==> src/rtl/imm_gen_pipe.sv <==
// LEGv8 immediate generator with a small output FIFO.
// Optional IW (MOVZ/MOVK) decode enabled by macro IMM_GEN_MOVW_EN.
module imm_gen_pipe #(
   parameter int WIDTH   = 64,
   parameter int INSTR_W = 32,
   parameter int DEPTH   = 2
) (
   input  logic               clk,
   input  logic               rst,
   input  logic               flush,
   input  logic               in_valid,
   output logic               in_ready,
   input  logic [INSTR_W-1:0] instruction,
   output logic               out_valid,
   input  logic               out_ready,
   output logic [WIDTH-1:0]   out_imm,
   output logic [2:0]         out_fmt
);

   typedef enum logic [2:0] {
      FMT_R   = 3'd0,
      FMT_I   = 3'd1,
      FMT_D   = 3'd2,
      FMT_B   = 3'd3,
      FMT_CB  = 3'd4,
      FMT_IW  = 3'd5,
      FMT_UNK = 3'd7
   } fmt_e;

   localparam int EW = WIDTH + 3;

   logic [10:0] op;
   logic        is_d, is_cb, is_b;
   logic        is_i, is_iw, is_r;
   logic [WIDTH-1:0] dec_imm;
   fmt_e             dec_fmt;

   assign op = instruction[31:21];

   assign is_d  = (op == 11'b11111000010) ||
                  (op == 11'b11111000000);
   assign is_cb = (instruction[31:24] == 8'b10110100) ||
                  (instruction[31:24] == 8'b10110101);
   assign is_b  = (instruction[31:26] == 6'b000101) ||
                  (instruction[31:26] == 6'b100101);
   assign is_i  = (instruction[31:22] == 10'b1001000100) ||
                  (instruction[31:22] == 10'b1101000100) ||
                  (instruction[31:22] == 10'b1001001000) ||
                  (instruction[31:22] == 10'b1011001000);
   assign is_iw = (instruction[31:23] == 9'b110100101) ||
                  (instruction[31:23] == 9'b111100101);
   assign is_r  = (op == 11'b10001011000) ||
                  (op == 11'b11001011000) ||
                  (op == 11'b10001010000) ||
                  (op == 11'b10101010000) ||
                  (op == 11'b11010011011) ||
                  (op == 11'b11010011010) ||
                  (op == 11'b11010110000);

`ifdef IMM_GEN_MOVW_EN
   logic [63:0] mov_wide;
   // halfword placed at 16*hw; bits above WIDTH fall off
   assign mov_wide = 64'(instruction[20:5]) <<
                     {instruction[22:21], 4'b0000};
`endif

   // format classification and immediate extraction
   always_comb begin
      dec_imm = '0;
      dec_fmt = FMT_UNK;
      unique case (1'b1)
         is_d: begin
            dec_fmt = FMT_D;
            dec_imm = {{(WIDTH-9){instruction[20]}},
                       instruction[20:12]};
         end
         is_cb: begin
            dec_fmt = FMT_CB;
            dec_imm = {{(WIDTH-19){instruction[23]}},
                       instruction[23:5]};
         end
         is_b: begin
            dec_fmt = FMT_B;
            dec_imm = {{(WIDTH-26){instruction[25]}},
                       instruction[25:0]};
         end
         is_i: begin
            dec_fmt = FMT_I;
            dec_imm = {{(WIDTH-12){1'b0}},
                       instruction[21:10]};
         end
         is_iw: begin
`ifdef IMM_GEN_MOVW_EN
            dec_fmt = FMT_IW;
            dec_imm = mov_wide[WIDTH-1:0];
`else
            dec_fmt = FMT_UNK;
`endif
         end
         is_r: begin
            dec_fmt = FMT_R;
         end
         default: begin
            dec_fmt = FMT_UNK;
         end
      endcase
   end

   logic [1:0]    count_q, count_d;
   logic          wptr_q, wptr_d;
   logic          rptr_q, rptr_d;
   logic [EW-1:0] last_q, last_d;
   logic [EW-1:0] mem_q [2];
   logic [EW-1:0] head;
   logic          push, pop;

   function automatic logic nxt(input logic p);
      return (DEPTH == 1) ? 1'b0 : ~p;
   endfunction

   assign head      = mem_q[rptr_q];
   assign out_valid = (count_q != 2'd0);
   assign in_ready  = ((count_q < 2'(DEPTH)) || out_ready) && !flush;
   assign push      = in_valid && in_ready;
   assign pop       = out_valid && out_ready && !flush;

   // empty buffer shows the last entry that left
   assign out_imm = out_valid ? head[EW-1:3] : last_q[EW-1:3];
   assign out_fmt = out_valid ? head[2:0]    : last_q[2:0];

   // occupancy and pointer next-state; flush wins
   always_comb begin
      count_d = count_q;
      wptr_d  = wptr_q;
      rptr_d  = rptr_q;
      last_d  = last_q;
      if (flush) begin
         count_d = 2'd0;
         wptr_d  = 1'b0;
         rptr_d  = 1'b0;
      end else begin
         if (push) wptr_d = nxt(wptr_q);
         if (pop) begin
            rptr_d = nxt(rptr_q);
            last_d = head;
         end
         count_d = count_q + 2'(push) - 2'(pop);
      end
   end

   // control state with async reset
   always_ff @(posedge clk or posedge rst) begin
      if (rst) begin
         count_q <= 2'd0;
         wptr_q  <= 1'b0;
         rptr_q  <= 1'b0;
         last_q  <= '0;
      end else begin
         count_q <= count_d;
         wptr_q  <= wptr_d;
         rptr_q  <= rptr_d;
         last_q  <= last_d;
      end
   end

   // entry storage, validity tracked by count
   always_ff @(posedge clk) begin
      if (push) mem_q[wptr_q] <= {dec_imm, dec_fmt};
   end

endmodule

==> config.mk <==
export PLATFORM = ihp-sg13g2
export DESIGN_NAME = imm_gen_pipe
export DESIGN_NICKNAME = d
export VERILOG_FILES = /design/src/rtl/imm_gen_pipe.sv
export SDC_FILE = /design/constraint.sdc
export NUM_CORES = 1
export LEC_CHECK = 0
export ABC_AREA = 1
export BUFFER_PORTS_ARGS = -buffer_cell sg13g2_buf_2
export CORE_ASPECT_RATIO = 1.5
export CORE_MARGIN = 20
export CORE_UTILIZATION = 46
export CTS_BUF_LIST = sg13g2_buf_8
export CTS_CLUSTER_SIZE = 8
export DETAILED_ROUTE_END_ITERATION = 10
export HOLD_SLACK_MARGIN = 0.08
export PLACE_DENSITY_LB_ADDON = 0.2
export RECOVER_POWER = 25
export SLEW_MARGIN = 20
export SYNTH_ARGS = -nofsm -noshare
export SYNTH_HDL_FRONTEND = slang
export SYNTH_SLANG_ARGS = --single-unit
export TNS_END_PERCENT = 100
==> constraint.sdc <==
create_clock -name clk -period 2.3 [get_ports clk]
set_input_delay 0.115 -clock clk [delete_from_list [all_inputs] [get_ports clk]]
set_output_delay 0.115 -clock clk [all_outputs]
set_load 0.01 [all_outputs]
---- After elaboration in Yosys (flattened, before gate mapping) ----
Memory sizes are Yosys's and may differ from the RTL's.
Index checks and enable logic that the tools add are counted.
storage, ports and cells
  output and inout bits ................... 69
  memory bits (writable) .................. 134
  word-level logic and storage cells ...... 61
  memories kept ........................... 1
  register bits after elaboration ......... 71
cells by class
  equality and inequality tests ........... 17
  bitwise logic cells ..................... 3
  reduce and logical (&&, ||, !) cells .... 22
  mux-type cells .......................... 11
  add/subtract/negate cells ............... 2
  $lt $le $gt $ge ......................... 1
memory list
  memory  words  width  rd ports  clocked after Yosys merged registers in  wr ports  RTL line  text
  mem_q   2      67     1         0                                        1         113       logic [EW-1:0] mem_q [2];
operators with widths
  cell                                           count
  case mux 64 bit (4 select lines)               1
  == test 11 bit, second input constant          9
  2-to-1 mux 64 bit                              1
  == test 10 bit, second input constant          4
  == test 8 bit, second input constant           2
  case mux 3 bit (5 select lines)                1
  logical OR 1 bit                               13
  == test 6 x 3 -> 1 bit, second input constant  1
  == test 6 bit, second input constant           1
  2-to-1 mux 1 bit                               6
  nonzero test 2 bit                             3
  logical AND 1 bit                              4
  2-to-1 mux 3 bit                               1
  NOT 1 bit                                      3
  adder 2 x 1 -> 2 bit                           1
  < comparator 2 bit, second input constant      1
  2-to-1 mux 2 bit                               1
  AND reduction 2 bit                            1
  subtractor 2 x 1 -> 2 bit                      1
  zero test 1 bit                                1

---- Depth between registers and ports, before layout ----
Gate-level depths: netlist of the first run.
  word-level depth ........................ 8
  depth in mapped cells ................... 11
  gate-level depth less buffers ........... 10

---- Worst setup path after synthesis of the first run ----
Ideal clock, no wire load.
  path type ............................... flip-flop to output port
  start ................................... register count_q[1]
  end ..................................... output port out_imm[26]
  cell stages (with the launch flop) ...... 6
  slack ................................... 0.697 ns
  buffers on the path ..................... 2
  arrival time ............................ 1.488 ns
  path through ............................ dfrbpq_1 -> nor2_2 -> inv_1 -> buf_1 -> o21ai_1 -> buf_1
between the ends
  longest elaborated chain between the ends .. 2
ends and longest elaborated chain
  item                      RTL line  text
  start: declaration        109       logic [1:0] count_q, count_d;
  start signal: assignment  159       count_q <= count_d;
  nonzero test 2 bit        122       assign out_valid = (count_q != 2'd0);
  net out_valid             14        output logic out_valid,
  2-to-1 mux 64 bit         128       assign out_imm = out_valid ? head[EW-1:3] : last_q[EW-1:3];
  end: declaration          16        output logic [WIDTH-1:0] out_imm,
The timed path passes the listed nets, and every way through them passes these cells.

---- Worst setup path in the final report of the first run ----
  start ................................... register count_q[1]
  end ..................................... output port out_imm[32]
between the ends
  longest elaborated chain between the ends .. 2
ends and longest elaborated chain
  item                RTL line
  nonzero test 2 bit  122
  2-to-1 mux 64 bit   128
Every way passes these cells.

==> results of run 1 <==
power by group:
| group | switching [µW] | internal, µW |
|---|---|---|
| registers | 24.5 | 2290 |
| clock network | 391 | 544 |
| logic | 271 | 199 |
| total | 687 | 3030 |
worst register-to-register path, stage delays in order (launching register included):
cell and delay (ns):
sg13g2_dfrbpq_1 0.20, sg13g2_a21oi_1 0.11, sg13g2_nand2_1 0.15, sg13g2_nor2_1 0.22, sg13g2_buf_1 0.25, sg13g2_buf_1 0.23, sg13g2_mux2_1 0.20
through the flow:
stage | instances | utilization (%) | hold WS, ns
after floorplan | 687 | - | 0.239
after global placement | 774 | 51.9 | 0.282
after detailed placement | 774 | 51.9 | 0.285
after CTS | 797 | 54.1 | 0.183
after global routing | 797 | 53.9 | 0.201
final | 797 | 53.9 | 0.182
how the worst min path moves through the flow:
stage	endpoint	cells after the start
3_5_place_dp	mem_q[0][6]	2
6_report	rptr_q	5
3_3_place_gp	mem_q[1][4]	2
5_1_grt	rptr_q	5
4_1_cts	rptr_q	5
2_1_floorplan	count_q[0]	2
cells in the final DEF, fill, tap and decap left out, types with 2 or more instances in the layout:
cell type / n
sg13g2_a21oi_1: 6
sg13g2_a22oi_1: 17
sg13g2_buf_1: 53
sg13g2_buf_2: 103
sg13g2_buf_8: 17
sg13g2_dfrbpq_1: 91
sg13g2_inv_1: 60
sg13g2_inv_2: 3
sg13g2_inv_4: 2
sg13g2_mux2_1: 53
sg13g2_nand2_1: 150
sg13g2_nand2_2: 49
sg13g2_nand2b_1: 3
sg13g2_nand3_1: 22
sg13g2_nor2_1: 17
sg13g2_nor2_2: 10
sg13g2_nor2b_1: 5
sg13g2_nor3_1: 7
sg13g2_o21ai_1: 67
sg13g2_tiehi: 58
routing by layer:
| metal | track usage (%) | vias up | part of all wire, % |
|---|---|---|---|
| Metal5 | 0 | - | 0 |
| Metal4 | 0.0129 | 0 | 2.0 |
| Metal3 | 12.1 | 69 | 47 |
| Metal2 | 18.1 | 1931 | 51 |
| Metal1 | - | 2335 | - |
kinds of logic (layout without fill, tap and decap cells):
| logic type | Yosys count | after routing | share of synthesized area, % |
|---|---|---|---|
| AOI/OAI and AO/OA | 90 | 90 | 8.84 |
| buffers and inverters | 129 | 239 | 11.6 |
| DFF | 91 | 91 | 46.2 |
| muxes | 53 | 53 | 9.97 |
| other | 1 | 58 | 0.0753 |
| and+or+nand+nor | 266 | 266 | 23.3 |
flip-flops by register name, indices dropped and copies added (netlist names):
register / flops
rptr_q: 1
mem_q: 58
count_q: 2
wptr_q: 1
last_q: 29
timing repair:
item,CTS,global route
hold buffers,1,0
setup buffers,0,0
endpoints found under the hold margin,3,0
cell type report:
type                    instances  share of cell area, %
clock buffers                  17                   3.64
clock inverters                 5                  0.247
inverters                      60                   3.11
multi-input cells             409                   36.6
flip-flops and latches         91                   40.5
tie cells                      58                   3.82
repair buffers                157                   12.1
==> results_tabular.tex, run 1 <==
\begin{tabular}{lr}
\hline
Metric & Value \\
\hline
\multicolumn{2}{l}{\textbf{Route}} \\
\quad Detail Route Antenna Nets & 0 \\
\quad Average vias per placed instance & roughly 5.4 \\
\quad Wire length on Metal3 & $\sim$8600 µm \\
\quad Average wire length per cell after detail routing & $\sim$23 µm \\
\quad Remaining design rule violation count & 0 \\
\quad Wire length on Metal2 & 9550 µm \\
\quad Total detailed-routing wirelength & around 19000 µm \\
\quad Vias post-DR & approximately 4300 \\
\quad Number of iterations in the first detailed-routing pass & 4 \\
\quad Detailed-routed wire length on Metal4 & $\sim$370 µm \\
\quad Number of design-rule violations left by the first detailed-router iteration & between 200 and 250 \\
\multicolumn{2}{l}{\textbf{Setup path}} \\
\quad Worst reg2reg path depth & 6 \\
\quad Maximum net fanout on the critical path & 8 \\
\quad Critical path's largest stage delay & roughly 0.20 ns \\
\quad Setup slack of the worst register-to-register path & $\sim$0.81 ns \\
\quad Launching point of the worst reg2reg path & count\_q[1] \\
\quad Worst Path Arrival & around 1.8 ns \\
\quad Nature of the critical path endpoint & output pin \\
\quad Library cell appearing most often on the critical path & sg13g2\_buf\_1 \\
\quad CP bufs+invs & 7 \\
\quad Logic depth of the worst setup path including buffers & 9 \\
\quad Worst EP required & 2.18 ns \\
\quad CP Class & reg -> out \\
\quad Kind of start point of the critical path & flop \\
\quad Crit path capture & out\_imm[32] \\
\quad Top Family by Delay on Critical Path & buffers and inverters \\
\quad Startpoint of the most critical setup path & count\_q[1] \\
\quad Slowest library cell on the worst path & sg13g2\_dfrbpq\_1 \\
\quad Critical R2R Capture & mem\_q[0][19] \\
\quad Critical-path cell list & nor2\_2 > inv\_1 > buf\_1 > o21ai\_1 > buf\_1 > buf\_1 > buf\_1 > buf\_1 > buf\_2 \\
\multicolumn{2}{l}{\textbf{Power and ir drop}} \\
\quad Leakage power summed over all cells & between 0.6 and 0.7 µW \\
\quad Overall power of the completed layout & 3720 µW \\
\quad Total power density per cell area & between 300 and 400 nW/µm² \\
\quad Worst vdd ir & roughly 0.008 V \\
\multicolumn{2}{l}{\textbf{GRT}} \\
\quad Via count of the first global-routing pass & $\sim$4500 \\
\quad Antenna violations before repair & 0 \\
\quad Pin count of the biggest net entering global routing & 17 \\
\quad Total GRT Usage & 7.43\% \\
\quad Leftover overflow at the end of global routing & 0 \\
\quad Global-route wire length before repair & roughly 29000 µm \\
\multicolumn{2}{l}{\textbf{Layout}} \\
\quad Area growth, synth to finish & 14.3\% \\
\quad Seq. cell area & $\sim$4500 µm² \\
\quad \# fillers & about 1200 \\
\quad Combined area of the multi-input logic cells & approximately 4000 µm² \\
\quad Share of final-layout standard cells stronger than drive strength 1 & around 23\% \\
\quad Final net count & $\sim$830 \\
\quad Number of antenna repair diodes & 0 \\
\quad Design Area, Final & approximately 11000 µm² \\
\multicolumn{2}{l}{\textbf{Yosys}} \\
\quad Most frequent cell after synthesis & sg13g2\_nand2\_1 \\
\quad Post-synth top area share & between 40\% and 50\% \\
\quad Synth cell types & 26 \\
\quad Top cells by count, synth & sg13g2\_nand2\_1, sg13g2\_dfrbpq\_1, sg13g2\_o21ai\_1, sg13g2\_inv\_1, sg13g2\_mux2\_1 \\
\quad Top flip-flop cell by instance count after synthesis & sg13g2\_dfrbpq\_1 \\
\quad Cell types occupying the most area after synthesis & sg13g2\_dfrbpq\_1, sg13g2\_nand2\_1, sg13g2\_mux2\_1 \\
\quad Sequential fraction of the synthesis area & a little under half \\
\quad Post-Synthesis Mean Instance Area & approximately 15 µm² \\
\quad Count of synthesis-stage warnings from yosys & 1 \\
\quad Flip-flop and latch count after synthesis & 91 \\
\quad Syn Inst Count & 630 \\
\quad Cell Area, Synth & approximately 9600 µm² \\
\quad Cell accounting for the most synthesized area & sg13g2\_dfrbpq\_1 \\
\multicolumn{2}{l}{\textbf{Timing}} \\
\quad Final count of negative-setup-slack endpoints & 0 \\
\quad Post-route setup TNS & 0 ns \\
\quad Share of the clock period used by the worst path & 81.4\% \\
\quad RSZ-0062 raised after global routing & false \\
\quad Final-report max-slew violation count & 0 \\
\quad Min cycle time layout & 1.87 ns \\
\quad Peak Freq & 534 MHz \\
\quad Post-route clock skew & 0.00432 ns \\
\quad Worst setup slack after layout & 0.427 ns \\
\quad Pins over their fanout limit & 1 \\
\quad Tightest Pin Transition & roughly 0.26 ns \\
\quad Max-slew headroom at the worst pin & around nine tenths \\
\quad Fin. Hold Viols & 0 \\
\multicolumn{2}{l}{\textbf{Floorplanning}} \\
\quad Initial core utilization & 47.2\% \\
\quad Die width & $\sim$160 µm \\
\quad Tap cell count & 0 \\
\quad Number of primary I/O pins & around 110 \\
\quad Area of the core & between 20000 and 25000 µm² \\
\quad Chip Height & $\sim$220 µm \\
\quad Number of placement rows & between 40 and 50 \\
\quad Full die area & 34400 µm² \\
\multicolumn{2}{l}{\textbf{CTS}} \\
\quad Clock tree buffer depth & 2 \\
\quad Number of buffers inserted during clock tree synthesis & 17 \\
\quad CTS root buf & sg13g2\_buf\_8 \\
\quad Post-CTS Resized & 0 \\
\quad TritonCTS clock tree & done \\
\quad TritonCTS sink count & 91 \\
\quad Clock transition at path regs & 0.03 ns \\
\quad Clock latency on the worst-skew pair & $\sim$0.23 ns \\
\quad Count of H-tree levels built during CTS & 4 \\
\multicolumn{2}{l}{\textbf{Placed design}} \\
\quad Port bufs & around 110 \\
\quad Detailed placement HPWL & roughly 15000 µm \\
\quad Gpl congestion & roughly 0.57 \\
\quad Worst slack at placement & between 0.6 and 0.7 ns \\
\quad Placement-stage cell area & between 10000 and 15000 µm² \\
\multicolumn{2}{l}{\textbf{Status}} \\
\quad Violations in the final reports & max-fanout violations \\
\quad Result of the run & complete, but fails checks \\
\multicolumn{2}{l}{\textbf{Hold path}} \\
\quad Beginning of the worst hold path & out\_ready \\
\quad Class of the tightest hold or removal check & in -> reg \\
\multicolumn{2}{l}{\textbf{Job}} \\
\quad Max-cap viol count & 0 \\
\hline
\end{tabular}
Note: power is estimated with default switching activity, not from simulation.
==> inputs of run 2 (changes only) <==
Settings changed: ABC_AREA 1 to 0.
Clock period 2.3 ns to 1.9 ns, I/O delays scaled along.
==> run 2 against run 1 <==
- the flow still finishes with violations (max-fanout violations)
- sequential share of layout area increased by 0.30 points
- synthesized cell count decreased by 15%
- largest cell class unchanged
- wire length decreased by 0.39%
- critical endpoint is now out_imm[49]
- worst setup slack got worse by 0.24 ns
==> results_tabular.tex, run 2 <==
\begin{tabular}{lr}
\hline
Metric & Value \\
\hline
\multicolumn{2}{l}{\textbf{Status}} \\
\quad Result of the run & complete, but fails checks \\
\quad Violations in the final reports & max-fanout violations \\
\multicolumn{2}{l}{\textbf{CTS}} \\
\quad Count of H-tree levels built during CTS & 4 \\
\quad TritonCTS sink count & around 90 \\
\quad Clock latency on the worst-skew pair & approximately 0.23 ns \\
\quad CTS root buf & sg13g2\_buf\_8 \\
\quad TritonCTS clock tree & done \\
\quad Post-CTS Resized & 0 \\
\quad Clock tree buffer depth & 2 \\
\quad Number of buffers inserted during clock tree synthesis & 17 \\
\quad Clock transition at path regs & roughly 0.03 ns \\
\multicolumn{2}{l}{\textbf{Setup path}} \\
\quad CP Class & reg -> out \\
\quad Worst EP required & around 1.8 ns \\
\quad Maximum net fanout on the critical path & 8 \\
\quad Kind of start point of the critical path & flop \\
\quad Worst Path Arrival & approximately 1.6 ns \\
\quad Nature of the critical path endpoint & output pin \\
\multicolumn{2}{l}{\textbf{Floorplanning}} \\
\quad Number of placement rows & 46 \\
\quad Die width & approximately 160 µm \\
\quad Number of primary I/O pins & approximately 110 \\
\quad Area of the core & 20400 µm² \\
\quad Initial core utilization & 46.9\% \\
\quad Tap cell count & 0 \\
\quad Chip Height & about 220 µm \\
\quad Full die area & 34200 µm² \\
\multicolumn{2}{l}{\textbf{Yosys}} \\
\quad Cell accounting for the most synthesized area & sg13g2\_dfrbpq\_1 \\
\quad Count of synthesis-stage warnings from yosys & 1 \\
\quad Top flip-flop cell by instance count after synthesis & sg13g2\_dfrbpq\_1 \\
\quad Syn Inst Count & 535 \\
\quad Sequential fraction of the synthesis area & between 40\% and 50\% \\
\quad Cell types occupying the most area after synthesis & sg13g2\_dfrbpq\_1, sg13g2\_mux2\_1, sg13g2\_buf\_1 \\
\quad Most frequent cell after synthesis & sg13g2\_mux2\_1 \\
\quad Flip-flop and latch count after synthesis & 91 \\
\quad Cell Area, Synth & $\sim$9600 µm² \\
\quad Top cells by count, synth & sg13g2\_mux2\_1, sg13g2\_dfrbpq\_1, sg13g2\_buf\_1, sg13g2\_o21ai\_1, sg13g2\_inv\_1 \\
\quad Synth cell types & 34 \\
\quad Post-Synthesis Mean Instance Area & roughly 18 µm² \\
\quad Post-synth top area share & a little under half \\
\multicolumn{2}{l}{\textbf{Timing}} \\
\quad Tightest Pin Transition & 0.725 ns \\
\quad Final count of negative-setup-slack endpoints & 0 \\
\quad Pins over their fanout limit & 1 \\
\quad Final-report max-slew violation count & 0 \\
\quad Fin. Hold Viols & 0 \\
\quad Min cycle time layout & about 1.7 ns \\
\quad Peak Freq & between 500 and 600 MHz \\
\quad RSZ-0062 raised after global routing & false \\
\quad Post-route setup TNS & 0 ns \\
\quad Post-route clock skew & about 0.0067 ns \\
\quad Max-slew headroom at the worst pin & just over 70\% \\
\quad Share of the clock period used by the worst path & 90.0\% \\
\multicolumn{2}{l}{\textbf{Layout}} \\
\quad Share of final-layout standard cells stronger than drive strength 1 & 19.7\% \\
\quad \# fillers & about 1200 \\
\quad Top library cells by usage in the layout, fill and taps aside & sg13g2\_buf\_2, sg13g2\_mux2\_1, sg13g2\_dfrbpq\_1 \\
\quad Number of antenna repair diodes & 0 \\
\quad Area growth, synth to finish & 14.0\% \\
\quad Largest registers & mem\_q (58), last\_q (29), count\_q (2) \\
\quad Finished Core Util & between 50\% and 60\% \\
\quad Layout Cells excl Fill & about 700 \\
\quad Final net count & 731 \\
\quad Flip-flop count of the largest register, all copies and words added & just under 60 \\
\quad Design Area, Final & between 10000 and 15000 µm² \\
\quad Register name with the most flops & mem\_q \\
\quad Most common cell after layout, fill and taps aside & sg13g2\_buf\_2 \\
\multicolumn{2}{l}{\textbf{Power and ir drop}} \\
\quad Worst vdd ir & about 0.011 V \\
\quad Overall power of the completed layout & roughly 5600 µW \\
\quad Total power density per cell area & around 500 nW/µm² \\
\quad Leakage power summed over all cells & 0.647 µW \\
\multicolumn{2}{l}{\textbf{Route}} \\
\quad Detailed-routed wire length on Metal4 & between 500 and 600 µm \\
\quad Vias post-DR & 4048 \\
\quad Wire length on Metal2 & 9430 µm \\
\quad Wire length on Metal3 & about 8500 µm \\
\quad Total detailed-routing wirelength & 18500 µm \\
\quad Average wire length per cell after detail routing & about 27 µm \\
\quad Number of design-rule violations left by the first detailed-router iteration & roughly 150 \\
\quad Remaining design rule violation count & 0 \\
\quad Detail Route Antenna Nets & 0 \\
\quad Number of iterations in the first detailed-routing pass & 4 \\
\quad Average vias per placed instance & between 5 and 6 \\
\multicolumn{2}{l}{\textbf{Hold path}} \\
\quad Class of the tightest hold or removal check & in -> reg \\
\multicolumn{2}{l}{\textbf{GRT}} \\
\quad Total GRT Usage & about 7.4\% \\
\quad Leftover overflow at the end of global routing & 0 \\
\quad Via count of the first global-routing pass & 4285 \\
\quad Antenna violations before repair & 0 \\
\quad Pin count of the biggest net entering global routing & 17 \\
\quad Global-route wire length before repair & just under 30000 µm \\
\multicolumn{2}{l}{\textbf{Placed design}} \\
\quad Number of placed instances, taps included & 674 \\
\quad Gpl congestion & $\sim$0.53 \\
\quad Placement-stage cell area & $\sim$11000 µm² \\
\quad Detailed placement HPWL & $\sim$15000 µm \\
\quad Port bufs & approximately 110 \\
\multicolumn{2}{l}{\textbf{Job}} \\
\quad Max-cap viol count & 0 \\
\hline
\end{tabular}
## run 2: routing by layer
| metal | share of wire [%] | GRT usage, % | vias to the layer above |
|---|---|---|---|
| Metal1 | - | - | 2147 |
| Metal2 | 51 | 18.4 | 1814 |
| Metal4 | 3.1 | 0 | 2 |
| Metal3 | 46 | 12.0 | 85 |
| Metal5 | 0.054 | 0 | - |
## run 2: path summary, 6_finish.rpt
path	startpoint	to	slack, ns	cells past startpoint
max	count_q[1]	out_imm[49]	0.19	8
min in group asynchronous	rst	count_q[0]	0.23	2
min	instruction[20]	mem_q[1][18]	0.1	3
max reg2reg	count_q[1]	mem_q[0][16]	0.30	6
max in group asynchronous	rst	last_q[7]	1.13	4
min reg2reg	mem_q[1][14]	mem_q[1][14]	0.28	2
## run 2: area by class of cell
type	count	area, µm²	area share (%)
flip-flops and latches	91	4460	40.8
multi-input cells	334	4100	37.5
repair buffers	162	1370	12.5
tie cells	58	421	3.85
clock buffers	17	401	3.67
inverters	30	163	1.49
clock inverters	5	27.2	0.249
## run 2: logic make-up (layout without fill, tap and decap cells)
logic type,count (synthesis),count (layout),synth area share (%)
simple gates,130,130,12.5
other cells,1,58,0.0757
mux,100,100,18.9
flops,91,91,46.5
buf+inv,109,214,10.5
compound gates,103,103,11.4
xor+xnor,1,1,0.151
## run 2: through the flow
stage / hold slack [ns] / worst slack [ns]
5_1_grt: 0.0919 / 0.0111
4_1_cts: 0.0829 / 0.172
6_report: 0.0991 / 0.189
2_1_floorplan: 0.211 / 0.642
3_5_place_dp: 0.279 / 0.441
3_3_place_gp: 0.272 / 0.501
## run 2: worst max-delay path: stages (launching register included)
cell and delay [ns]:
sg13g2_dfrbpq_1 0.22, sg13g2_nor2_1 0.09, sg13g2_inv_1 0.10, sg13g2_mux2_1 0.20, sg13g2_buf_1 0.16, sg13g2_buf_1 0.17, sg13g2_buf_1 0.16, sg13g2_buf_1 0.16
sg13g2_buf_2 0.12
## run 2: power by group
part           total (µW)  switching [µW]  internal [µW]
clock network        1140             480            659
registers            3170             113           3050
logic                1250             623            628
## run 2: repair_timing
action	in CTS	in global routing
hold buffers	1	0
hold endpoints to repair	3	0
setup buffers	0	0
==> inputs of run 3 (changes only) <==
Settings changed: PLACE_DENSITY from default to 0.79, PLACE_DENSITY_LB_ADDON 0.2 to default.
==> run 3 against run 2 <==
- the flow still finishes with violations (max-fanout violations)
- utilization fell by 0.062 points
- die area did not move
- largest cell class unchanged
- flip-flop and latch count did not move
- critical endpoint is now out_imm[1]
- combinational power barely moved
- highest routed layer is now Metal4
- register-to-register slack barely moved
==> results_tabular.tex, run 3 (same netlist as run 2, synthesis figures left out) <==
\begin{tabular}{lr}
\hline
Metric & Value \\
\hline
\multicolumn{2}{l}{\textbf{Layout}} \\
\quad Flip-flop count of the largest register, all copies and words added & between 50 and 60 \\
\quad \# fillers & about 1200 \\
\quad Design Area, Final & $\sim$11000 µm² \\
\quad Number of antenna repair diodes & 0 \\
\quad Most common cell after layout, fill and taps aside & sg13g2\_buf\_2 \\
\quad Largest registers & mem\_q (58), last\_q (29), count\_q (2) \\
\quad Area growth, synth to finish & 13.9\% \\
\quad Combined area of the multi-input logic cells & 4100 µm² \\
\quad Register name with the most flops & mem\_q \\
\quad Share of final-layout standard cells stronger than drive strength 1 & between 20\% and 30\% \\
\quad Seq. cell area & between 4000 and 5000 µm² \\
\quad Final net count & 726 \\
\quad Top library cells by usage in the layout, fill and taps aside & sg13g2\_buf\_2, sg13g2\_mux2\_1, sg13g2\_dfrbpq\_1 \\
\multicolumn{2}{l}{\textbf{Route}} \\
\quad Average vias per placed instance & between 5 and 6 \\
\quad Number of design-rule violations left by the first detailed-router iteration & approximately 170 \\
\quad Average wire length per cell after detail routing & 26.3 µm \\
\quad Detail Route Antenna Nets & 0 \\
\quad Number of iterations in the first detailed-routing pass & 4 \\
\quad Remaining design rule violation count & 0 \\
\quad Vias post-DR & around 4000 \\
\quad Total detailed-routing wirelength & between 15000 and 20000 µm \\
\multicolumn{2}{l}{\textbf{Timing}} \\
\quad Pins over their fanout limit & 1 \\
\quad Worst hold margin & roughly 0.1 ns \\
\quad Tightest Pin Transition & 0.598 ns \\
\quad RSZ-0062 raised after global routing & false \\
\quad Max-slew headroom at the worst pin & 76.2\% \\
\quad Post-route setup TNS & 0 ns \\
\quad Worst setup slack after layout & around 0.16 ns \\
\quad Share of the clock period used by the worst path & 91.6\% \\
\quad Final count of negative-setup-slack endpoints & 0 \\
\quad Peak Freq & about 570 MHz \\
\quad Post-route clock skew & between 0.002 and 0.003 ns \\
\quad Min cycle time layout & around 1.7 ns \\
\quad Final-report max-slew violation count & 0 \\
\quad Fin. Hold Viols & 0 \\
\multicolumn{2}{l}{\textbf{Setup path}} \\
\quad CP Class & reg -> out \\
\quad Worst Path Arrival & about 1.7 ns \\
\quad Kind of start point of the critical path & flop \\
\quad Launching point of the worst reg2reg path & count\_q[1] \\
\quad Critical R2R Capture & mem\_q[0][13] \\
\quad Setup slack of the worst register-to-register path & $\sim$0.30 ns \\
\quad Maximum net fanout on the critical path & 8 \\
\quad Nature of the critical path endpoint & output pin \\
\quad Worst reg2reg path depth & 5 \\
\quad Worst EP required & roughly 1.8 ns \\
\multicolumn{2}{l}{\textbf{CTS}} \\
\quad Number of buffers inserted during clock tree synthesis & 17 \\
\quad Clock transition at path regs & 0.03 ns \\
\quad Clock latency on the worst-skew pair & about 0.23 ns \\
\quad Clock tree buffer depth & 2 \\
\quad CTS root buf & sg13g2\_buf\_8 \\
\quad TritonCTS clock tree & done \\
\quad TritonCTS sink count & a little over 90 \\
\quad Count of H-tree levels built during CTS & 4 \\
\multicolumn{2}{l}{\textbf{Power and ir drop}} \\
\quad Overall power of the completed layout & around 5600 µW \\
\quad Worst vdd ir & around 0.0049 V \\
\quad Total power density per cell area & a little over 500 nW/µm² \\
\quad Leakage power summed over all cells & $\sim$0.65 µW \\
\multicolumn{2}{l}{\textbf{Floorplanning}} \\
\quad Number of placement rows & 46 \\
\quad Tap cell count & 0 \\
\quad Initial core utilization & 46.9\% \\
\quad Die width & 158 µm \\
\quad Full die area & 34200 µm² \\
\quad Number of primary I/O pins & about 110 \\
\quad Area of the core & just over 20000 µm² \\
\quad Chip Height & about 220 µm \\
\multicolumn{2}{l}{\textbf{Hold path}} \\
\quad Beginning of the worst hold path & instruction[20] \\
\quad Hold Crit Endpoint & mem\_q[0][18] \\
\quad Class of the tightest hold or removal check & in -> reg \\
\quad WHS Path Cells & 3 \\
\multicolumn{2}{l}{\textbf{Status}} \\
\quad Result of the run & complete, but fails checks \\
\quad Violations in the final reports & max-fanout violations \\
\multicolumn{2}{l}{\textbf{GRT}} \\
\quad Leftover overflow at the end of global routing & 0 \\
\quad Total GRT Usage & under 10\% \\
\quad Via count of the first global-routing pass & roughly 4000 \\
\quad Global-route wire length before repair & 28000 µm \\
\quad Pin count of the biggest net entering global routing & 17 \\
\quad Antenna violations before repair & 0 \\
\multicolumn{2}{l}{\textbf{Placed design}} \\
\quad Worst slack at placement & 0.370 ns \\
\quad Placement-stage cell area & 10500 µm² \\
\quad Gpl congestion & roughly 0.53 \\
\quad Detailed placement HPWL & roughly 15000 µm \\
\quad Port bufs & 105 \\
\multicolumn{2}{l}{\textbf{Job}} \\
\quad Max-cap viol count & 0 \\
\hline
\end{tabular}
[run 3: changes by cell type in the layout (fill, tap and decap cells not counted), sizes merged]
cell and change:
buf -5
[run 3: metrics by stage]
step / util (%) / cells
2_1_floorplan: - / 592
3_3_place_gp: 51.3 / 669
3_5_place_dp: 51.3 / 669
6_report: 53.4 / 692
5_1_grt: 53.4 / 692
4_1_cts: 53.5 / 692
[run 3: power breakdown]
| part | internal (µW) | switching [µW] |
|---|---|---|
| clock | 659 | 466 |
| sequential | 3050 | 116 |
| combinational | 634 | 624 |
| total | 4350 | 1210 |
[run 3: critical path, stage by stage (launching register included)]
cell and delay, ns:
sg13g2_dfrbpq_1 0.24, sg13g2_buf_1 0.21, sg13g2_buf_1 0.24, sg13g2_buf_1 0.28, sg13g2_mux2_1 0.23, sg13g2_mux2_1 0.12
sg13g2_buf_2 0.09
[run 3: per-layer routing]
metal   share of wire [%]  global-route usage (%)  routed length [µm]
Metal4                2.0                       0                 355
Metal5                  0                       0                   0
Metal3                 41                    10.5                7390
Metal2                 57                    19.2               10400
[run 3: cell type report]
cell class                 count  area share, %
clock buffer                  17           3.67
sequential                    91           40.8
tie                           58           3.85
clock inverter                 5          0.249
timing repair buffer         157           12.4
multi-input combinational    334           37.6
inverter                      30           1.49
[run 3: how the worst max path moves through the flow]
stage               depth (start not counted)           to  slack [ns]       start
floorplan                                   6  out_imm[26]        0.64  count_q[1]
global placement                            6   out_imm[3]        0.44      rptr_q
detailed placement                          6   out_imm[2]        0.37      rptr_q
CTS                                         6   out_imm[2]        0.12      rptr_q
global route                                6   out_imm[4]        0.03      rptr_q
finish                                      6   out_imm[1]        0.16      rptr_q
[run 3: timing repair]
action	CTS	global route
setup buffers	0	0
resized for setup	0	2
setup endpoints to repair	0	8
hold buffers	1	0
hold endpoints to repair	3	0
